File: config.mk
export PLATFORM = asap7
export DESIGN_NAME = mem_access_stage
export DESIGN_NICKNAME = d
export VERILOG_FILES = /design/src/rtl/mem_access_stage.sv
export SDC_FILE = /design/constraint.sdc
export NUM_CORES = 1
export LEC_CHECK = 0
export ABC_AREA = 1
export BUFFER_PORTS_ARGS = -buffer_cell BUFx2_ASAP7_75t_R
export CORE_MARGIN = 1
export CORE_UTILIZATION = 50
export CORNER = WC
export CTS_CLUSTER_DIAMETER = 5
export CTS_CLUSTER_SIZE = 16
export DETAILED_ROUTE_END_ITERATION = 10
export GPL_ROUTABILITY_DRIVEN = 1
export PLACE_DENSITY = 0.78
export REMOVE_ABC_BUFFERS = 1
export SLEW_MARGIN = 25
export SYNTH_ARGS = -nofsm -noshare
export SYNTH_HDL_FRONTEND = slang
export SYNTH_SLANG_ARGS = --single-unit
File: constraint.sdc
# times in ps, capacitances in fF
create_clock -name clk_i -period 530 [get_ports clk_i]
set_input_delay 26.5 -clock clk_i [delete_from_list [all_inputs] [get_ports clk_i]]
set_output_delay 26.5 -clock clk_i [all_outputs]
set_load 2 [all_outputs]
File: src/rtl/mem_access_stage.sv
// Data-memory access stage sitting between EX/MEM and MEM/WB.
// Turns a load/store from EX/MEM into a req/ack transaction with a
// variable-latency data memory, freezes the upstream pipeline while the
// transaction is outstanding, and delivers the sized/extended load result.
module mem_access_stage #(
  parameter int unsigned TIMEOUT_CYCLES = 16,
  parameter logic [31:0] RESET_DATA     = 32'h0000_0000
) (
  input  logic        clk_i,
  input  logic        rst_i,
  input  logic        MemRead_i,
  input  logic        MemWrite_i,
  input  logic [2:0]  funct3_i,
  input  logic [31:0] addr_i,
  input  logic [31:0] wdata_i,
  output logic        mem_req_o,
  output logic        mem_we_o,
  output logic [31:0] mem_addr_o,
  output logic [3:0]  mem_be_o,
  output logic [31:0] mem_wdata_o,
  input  logic        mem_ack_i,
  input  logic [31:0] mem_rdata_i,
  output logic        stall_o,
  output logic [31:0] MEMdata_o,
  output logic        done_o,
  output logic        misalign_o,
  output logic        timeout_o
);

  typedef enum logic [1:0] {
    ST_IDLE = 2'd0,
    ST_REQ  = 2'd1,
    ST_DONE = 2'd2
  } state_e;

  localparam logic [1:0] SZ_B = 2'd0;
  localparam logic [1:0] SZ_H = 2'd1;
  localparam logic [1:0] SZ_W = 2'd2;

  // Counter only needs to reach TIMEOUT_CYCLES-1; keep at least one bit.
  localparam int unsigned CNT_W    = (TIMEOUT_CYCLES > 32'd1) ? $clog2(TIMEOUT_CYCLES) : 1;
  localparam int unsigned LAST_INT = (TIMEOUT_CYCLES == 32'd0) ? 32'd0 : TIMEOUT_CYCLES - 32'd1;
  localparam logic [CNT_W-1:0] CNT_LAST = CNT_W'(LAST_INT);
  localparam logic             TO_EN    = (TIMEOUT_CYCLES != 32'd0);

  // Access size from funct3; the unused encodings 011/110/111 fall to word.
  function automatic logic [1:0] size_of(input logic [2:0] f3);
    logic [1:0] sz;
    case (f3[1:0])
      2'b00:   sz = SZ_B;
      2'b01:   sz = SZ_H;
      default: sz = SZ_W;
    endcase
    return sz;
  endfunction

  // Pick the addressed lane out of the read word and sign/zero extend it.
  function automatic logic [31:0] load_extend(input logic [31:0] word,
                                              input logic [1:0]  size,
                                              input logic        uns,
                                              input logic [1:0]  lane);
    logic [7:0]  b;
    logic [15:0] h;
    logic [31:0] r;
    case (lane)
      2'd0:    b = word[7:0];
      2'd1:    b = word[15:8];
      2'd2:    b = word[23:16];
      default: b = word[31:24];
    endcase
    h = lane[1] ? word[31:16] : word[15:0];
    case (size)
      SZ_B:    r = uns ? {24'h00_0000, b} : {{24{b[7]}}, b};
      SZ_H:    r = uns ? {16'h0000, h} : {{16{h[15]}}, h};
      default: r = word;
    endcase
    return r;
  endfunction

  state_e            state_q, state_d;
  logic              mem_req_q, mem_req_d;
  logic              mem_we_q, mem_we_d;
  logic [31:0]       mem_addr_q, mem_addr_d;
  logic [3:0]        mem_be_q, mem_be_d;
  logic [31:0]       mem_wdata_q, mem_wdata_d;
  logic [31:0]       memdata_q, memdata_d;
  logic              done_q, done_d;
  logic              timeout_q, timeout_d;
  logic [CNT_W-1:0]  cnt_q, cnt_d;
  logic [1:0]        lane_q, lane_d;
  logic [1:0]        size_q, size_d;
  logic              uns_q, uns_d;

  logic        access_s;
  logic [1:0]  size_s;
  logic        misaligned_s;
  logic        start_s;
  logic [3:0]  be_s;
  logic [31:0] wd_s;

  // Decode the incoming access: size, alignment and whether it may start.
  always_comb begin
    access_s     = MemRead_i | MemWrite_i;
    size_s       = size_of(funct3_i);
    misaligned_s = 1'b0;
    case (size_s)
      SZ_H:    misaligned_s = addr_i[0];
      SZ_W:    misaligned_s = (addr_i[1:0] != 2'b00);
      default: misaligned_s = 1'b0;
    endcase
    start_s    = (state_q == ST_IDLE) & access_s & ~misaligned_s;
    misalign_o = (state_q == ST_IDLE) & access_s & misaligned_s;
    stall_o    = start_s | (state_q == ST_REQ);
  end

  // Steer store data onto its byte lanes; loads always fetch the whole word.
  always_comb begin
    be_s = 4'b1111;
    wd_s = wdata_i;
    if (MemWrite_i) begin
      case (size_s)
        SZ_B: begin
          be_s = 4'b0001 << addr_i[1:0];
          wd_s = {4{wdata_i[7:0]}};
        end
        SZ_H: begin
          be_s = addr_i[1] ? 4'b1100 : 4'b0011;
          wd_s = {2{wdata_i[15:0]}};
        end
        default: begin
          be_s = 4'b1111;
          wd_s = wdata_i;
        end
      endcase
    end else begin
      be_s = 4'b1111;
      wd_s = wdata_i;
    end
  end

  // Next-state logic of the IDLE -> REQ -> DONE access sequencer.
  always_comb begin
    state_d     = state_q;
    mem_req_d   = mem_req_q;
    mem_we_d    = mem_we_q;
    mem_addr_d  = mem_addr_q;
    mem_be_d    = mem_be_q;
    mem_wdata_d = mem_wdata_q;
    memdata_d   = memdata_q;
    done_d      = 1'b0;
    timeout_d   = 1'b0;
    cnt_d       = cnt_q;
    lane_d      = lane_q;
    size_d      = size_q;
    uns_d       = uns_q;
    case (state_q)
      ST_IDLE: begin
        if (start_s) begin
          mem_req_d   = 1'b1;
          mem_we_d    = MemWrite_i;
          mem_addr_d  = {addr_i[31:2], 2'b00};
          mem_be_d    = be_s;
          mem_wdata_d = wd_s;
          cnt_d       = '0;
          lane_d      = addr_i[1:0];
          size_d      = size_s;
          uns_d       = funct3_i[2];
          state_d     = ST_REQ;
        end else begin
          state_d = ST_IDLE;
        end
      end
      ST_REQ: begin
        if (mem_ack_i) begin
          mem_req_d = 1'b0;
          done_d    = 1'b1;
          if (!mem_we_q) begin
            memdata_d = load_extend(mem_rdata_i, size_q, uns_q, lane_q);
          end else begin
            memdata_d = memdata_q;
          end
          state_d = ST_DONE;
        end else if (TO_EN && (cnt_q == CNT_LAST)) begin
          mem_req_d = 1'b0;
          memdata_d = RESET_DATA;
          timeout_d = 1'b1;
          state_d   = ST_DONE;
        end else begin
          cnt_d = cnt_q + CNT_W'(1);
        end
      end
      ST_DONE: begin
        state_d = ST_IDLE;
      end
      default: begin
        mem_req_d = 1'b0;
        state_d   = ST_IDLE;
      end
    endcase
  end

  // State and output registers; synchronous active-low reset wins over everything.
  always_ff @(posedge clk_i) begin
    if (!rst_i) begin
      state_q     <= ST_IDLE;
      mem_req_q   <= 1'b0;
      mem_we_q    <= 1'b0;
      mem_addr_q  <= 32'h0000_0000;
      mem_be_q    <= 4'b0000;
      mem_wdata_q <= 32'h0000_0000;
      memdata_q   <= RESET_DATA;
      done_q      <= 1'b0;
      timeout_q   <= 1'b0;
      cnt_q       <= '0;
      lane_q      <= 2'b00;
      size_q      <= SZ_W;
      uns_q       <= 1'b0;
    end else begin
      state_q     <= state_d;
      mem_req_q   <= mem_req_d;
      mem_we_q    <= mem_we_d;
      mem_addr_q  <= mem_addr_d;
      mem_be_q    <= mem_be_d;
      mem_wdata_q <= mem_wdata_d;
      memdata_q   <= memdata_d;
      done_q      <= done_d;
      timeout_q   <= timeout_d;
      cnt_q       <= cnt_d;
      lane_q      <= lane_d;
      size_q      <= size_d;
      uns_q       <= uns_d;
    end
  end

  assign mem_req_o   = mem_req_q;
  assign mem_we_o    = mem_we_q;
  assign mem_addr_o  = mem_addr_q;
  assign mem_be_o    = mem_be_q;
  assign mem_wdata_o = mem_wdata_q;
  assign MEMdata_o   = memdata_q;
  assign done_o      = done_q;
  assign timeout_o   = timeout_q;

endmodule

# Word-level counts from Yosys, hierarchy flattened
# Index checks and enable logic that the tools add are counted.
[classes]
reduce_logical = 14
bitwise_logic = 9
n_mux = 29
add_sub_neg = 1
n_shift = 1
n_eq_ne = 14
[op_table]
columns = ["cell", "n"]
rows = [
  ["two-way mux 32 bit", 6],
  ["one-hot mux 32 bit (2 select lines)", 2],
  ["one-hot mux 8 bit (3 select lines)", 1],
  ["two-way mux 4 bit", 5],
  ["two-way mux 16 bit", 1],
  ["one-hot mux 4 bit (2 select lines)", 2],
  ["== test 2 x 1 -> 1 bit (second input constant)", 5],
  ["logical NOT 2 bit", 5],
  ["inequality test 2 bit (second input constant)", 4],
  ["one-hot mux 2 bit (2 select lines)", 2],
  ["== test 2 bit (second input constant)", 3],
  ["two-way mux 1 bit", 6],
  ["AND reduction 3 bit", 2],
  ["nonzero test 2 bit", 3],
  ["adder 4 x 1 -> 4 bit (second input constant)", 1],
  ["== test 4 bit (second input constant)", 1],
  ["two-way mux 2 bit", 2],
  ["inverter 1 bit", 4],
  ["AND reduction 2 bit", 2],
  ["AND reduction 4 bit", 1],
  ["left shift 1 x 2 -> 4 bit (first input constant)", 1],
  ["bitwise AND 1 bit", 3],
  ["inequality test 3 x 2 -> 1 bit (second input constant)", 1],
  ["one-hot mux 1 bit (3 select lines)", 1],
  ["3 further kinds", 4],
]
[word_totals]
ff_bits = 113
elab_cells = 81
input_bits = 104
out_inout_bits = 106

# Longest topological paths before layout
[logic_depth]
ltp_word = 8
mapped_depth = 9
mapped_depth_nobuf = 9

# Worst setup path before layout
# OpenSTA, ideal clock, no wires.
[synth_path]
path_type = "reg-to-reg"
start = "register lane_q[1]"
end = "register memdata_q[22] (netlist: MEMdata_o[22])"
setup_time_ps = 29.9
slack_ps = 128.9
required_ps = 500.1
period_less_slack_ps = 401.1
t_arrival_ps = 371.3
n_path_buf = 2
path_stages_with_launch = 9
path_cell_list = "DFFHQNx1 BUFx6f XNOR2x1 NAND3x1 NAND2x2 AOI21x1 BUFx6f OAI21x1 AOI21x1"
[synth_between]
elab_chain_len = 6
elab_cells_between_ends = 10
classes_between = "2 x eq/ne; 7 x mux; 1 x reduce/logical"
[synth_rtl]
columns = ["item", "line_no", "rtl"]
rows = [
  ["start, declared", "90", "logic [1:0] lane_q, lane_d;"],
  ["start signal, assigned", "229", "lane_q <= lane_d;"],
  ["== test 2 bit (tied with other cells)", "65", "case (lane)"],
  ["one-hot mux 8 bit (3 select lines)", "65", ""],
  ["two-way mux 32 bit", "73", "SZ_B: r = uns ? {24'h00_0000, b} : {{24{b[7]}}, b};"],
  ["one-hot mux 32 bit (2 select lines) (*)", "72", "case (size)"],
  ["two-way mux 32 bit (*)", "177", "if (!mem_we_q) begin"],
  ["two-way mux 32 bit (*)", "174", "if (mem_ack_i) begin"],
  ["end signal, assigned", "225", "memdata_q <= memdata_d;"],
  ["end, declared", "86", "logic [31:0] memdata_q, memdata_d;"],
]
# Every way passes the cells marked *; elsewhere a longest branch is shown, timed or not. The select of a mux whose other input is x is not followed.
# A chain may end at the register's enable or synchronous reset.

# Worst setup path after layout
[layout_path]
start = "register state_q[0]"
end = "output port stall_o"
[layout_between]
elab_chain_len = 4
elab_cells_between_ends = 5
classes_between = "1 x eq/ne; 3 x bitwise; 1 x reduce/logical"
[layout_rtl]
columns = ["item", "line_no", "rtl"]
rows = [
  ["start, declared", "80", "state_e state_q, state_d;"],
  ["start signal, assigned", "219", "state_q <= state_d;"],
  ["logical NOT 2 bit", "111", "start_s = (state_q == ST_IDLE) & access_s & ~misaligned_s;"],
  ["bitwise AND 1 bit (2 in series)", "111", ""],
  ["OR 1 bit (*)", "113", "stall_o = start_s | (state_q == ST_REQ);"],
  ["end, declared", "23", "output logic stall_o,"],
]
# Every way passes the cells marked *; elsewhere a longest branch is shown, timed or not.

==> impl_metrics.tcl <==
set metrics [dict create \
    outcome "finished clean" \
    drcViolationCount 0 \
    yosysTopAreaCellShare_pct 36.6 \
    postRouteAntennaNets 0 \
    portBuffers 207 \
    yosysMostFrequentCell "INVx1" \
    power_leakage_nw 1620 \
    end_kind "output pin" \
    cts_inserted_buffers 17 \
    synthesis.area_sq_um 90.0 \
    rows 49 \
    wl_mm 2.45 \
    cts_tree "built" \
    synth_area_leaders "DFFHQNx1 (37%), OA21x2 (12%), AOI21x1 (9.6%), NAND2x1 (7.9%), INVx1 (6.5%)" \
    final_layout_size_suffix_gt1_share_pct 53.1 \
    fp.dieW_microns 15.4 \
    drv_cap 0 \
    relSlewSlack_pct 28.3 \
    hold_path_depth 5 \
    start_util_pct 51.0 \
    r2r_setup_slack_ps 49 \
    clk_pin_slew_ps 21 \
    h-tree-depth 4 \
    cp.required_ps 503 \
    fin_crit_sh_pct 94.6 \
    reg2reg_depth 9 \
    grt_max_degree 55 \
    gp_congestion 0.569 \
    skew_ps 7.48 \
    antenna_cells 0 \
    die_height_microns 15.4 \
    min_path_type "in2reg" \
    dp_hpwl_mm 1.52 \
    grt_pass1_wl_mm 3.87 \
    crit_path_max_fanout 38 \
    synthArstFlopShare_pct 0 \
    grt.total_usage_pct 12.4 \
    root_buffer "BUFx4" \
    synth_ff_type "DFFHQNx1" \
    vdd_drop_max_mv 2.15 \
    synth_warnings 1 \
    design.core.area_sq_um 176 \
    finalSetupViolations 0 \
    r2r-start "lane_q[1]" \
    finalMaxSlewViolations 0 \
    die_area_sq_um 238 \
    worstSetupPathType "reg2out" \
    hold_path_startpoint "mem_rdata_i[22]" \
    post-cts-setup-buffers 0 \
    hold_end "MEMdata_o[22]" \
    final_hold_viol_count 0 \
    flow.area_growth_from_synthesis_pct 40.3 \
    clock_latency_ps 122 \
    synth_area_per_cell_sq_um 0.118 \
    synth-seq-area-share_pct 36.6 \
    synth_top_area_cell "DFFHQNx1" \
    vias 8157 \
    post-route-util_pct 71.5 \
    synth_commonest_cells "INVx1 (134), DFFHQNx1 (113), OA21x2 (107)" \
    clock_path_buffers 2 \
    rsz0062_at_grt "no" \
    overflow 0 \
    drt_iter0_markers 109 \
    min_period_ps 501 \
    dp.cells 1036 \
    arrival_ps 475 \
    wl_per_cell_microns 1.93 \
    reg2reg_to "MEMdata_o[0]" \
    fmaxAchievable_mhz 1990 \
    io_pins 210 \
    grt_pass1_vias 7926 \
    tightest_slew_ps 230 \
    final_nets 1261 \
    power_density_nw_per_um2 5220 \
    clock-sinks 113 \
    firstDrtPassIters 3 \
    power_mw 0.659 \
    fill_cells 778 \
    ys_ff_latch 113 \
    routed_via_density 6.43 \
    fin_cells 1268 \
    critical_path.startpoint_type "flip-flop" \
    synth_cells 763 \
    ys_types 28 \
]
flip-flops by register name (all words and copies together) (netlist names):
| register | count |
|---|---|
| MEMdata_o | 32 |
| cnt_q | 4 |
| done_o | 1 |
| lane_q | 2 |
| mem_addr_o | 30 |
| mem_be_o | 4 |
| mem_req_o | 1 |
| mem_wdata_o | 32 |
| mem_we_o | 1 |
| size_q | 2 |
| state_q | 2 |
| timeout_o | 1 |
| uns_q | 1 |
layer usage:
| metal | vias up | global-route usage (%) | routed length [microns] |
|---|---|---|---|
| M7 | - | 0 | 0 |
| M5 | 0 | 3.81 | 95 |
| M2 | 4185 | 26.7 | 849 |
| M3 | 621 | 24.7 | 1180 |
| M1 | 3227 | - | - |
| M4 | 124 | 5.49 | 324 |
| M6 | 0 | 0 | 0 |
cell usage in the layout, fill, tap and decap left out, types with 22 or more instances in the layout:
master / netlist / final
OAI21x1: 44 / 44
AO21x1: 46 / 46
AND2x2: 50 / 50
BUFx10: 1 / 22
NAND2x1: 81 / 81
BUFx2: 36 / 417
DFFHQNx1: 113 / 113
AOI21x1: 74 / 74
INVx1: 134 / 132
OA21x2: 107 / 107
final cells by class:
cell class                      count  area [sq um]  area share, %
Clock inverter                      3         0.219          0.173
Clock buffer                       29          5.89           4.67
Inverter                          137          6.11           4.84
Timing Repair Buffer              423          31.2           24.7
Tap cell                           98          2.86           2.26
Multi-Input combinational cell    463          46.9           37.1
Sequential cell                   113          33.0           26.1
Tie cell                            2        0.0875         0.0693
worst max-delay path: stages, from the launching register on:
cell and delay, ps:
DFFHQNx1 89, OA211x2 78, NAND2x1 53, BUFx6f 71
NAND2x1 22, BUFx2 37
through the flow:
step / setup slack, ps / hold slack (ps) / cell area (sq um) / TNS (ps)
after floorplan: -477 / 30.4 / 85.9 / -31995
after global placement: 90.4 / 59.4 / 105 / 0
after detailed placement: 81.9 / 59.4 / 105 / 0
after CTS: 7.65 / 0.318 / 126 / 0
after global routing: 11.5 / 0.128 / 126 / 0
final: 28.7 / 3.67 / 126 / 0
how the worst max path moves through the flow:
stage | start | end | slack (ps)
4_1_cts | state_q[0] | stall_o | 8
3_3_place_gp | lane_q[1] | MEMdata_o[18] | 90
2_1_floorplan | state_q[0] | mem_wdata_o[19] | -477
6_report | state_q[0] | stall_o | 29
5_1_grt | state_q[0] | stall_o | 11
3_5_place_dp | size_q[1] | MEMdata_o[29] | 82
power breakdown:
group          total [mW]  switching (mW)  internal (mW)
Clock               0.267          0.0857          0.181
Sequential          0.229         0.00611          0.222
Combinational       0.163          0.0839         0.0780
Total               0.659           0.176          0.482
timing repair:
action,in CTS,in global routing
resized for setup,2,2
endpoints found under the hold margin,102,4
cloned,0,0
hold buffers,197,3
endpoints found under the setup margin,1,1
cells by family after synthesis:
family,after synthesis,share of synthesized area (%)
AOI/OAI and AO/OA,289,34.7
xor gates and xnor gates,2,0.373
buffers and inverters,186,11.2
DFF,113,36.6
other,1,0.0486
and+or+nand+nor,172,17.1
Note: power is estimated with default switching activity, not from simulation.
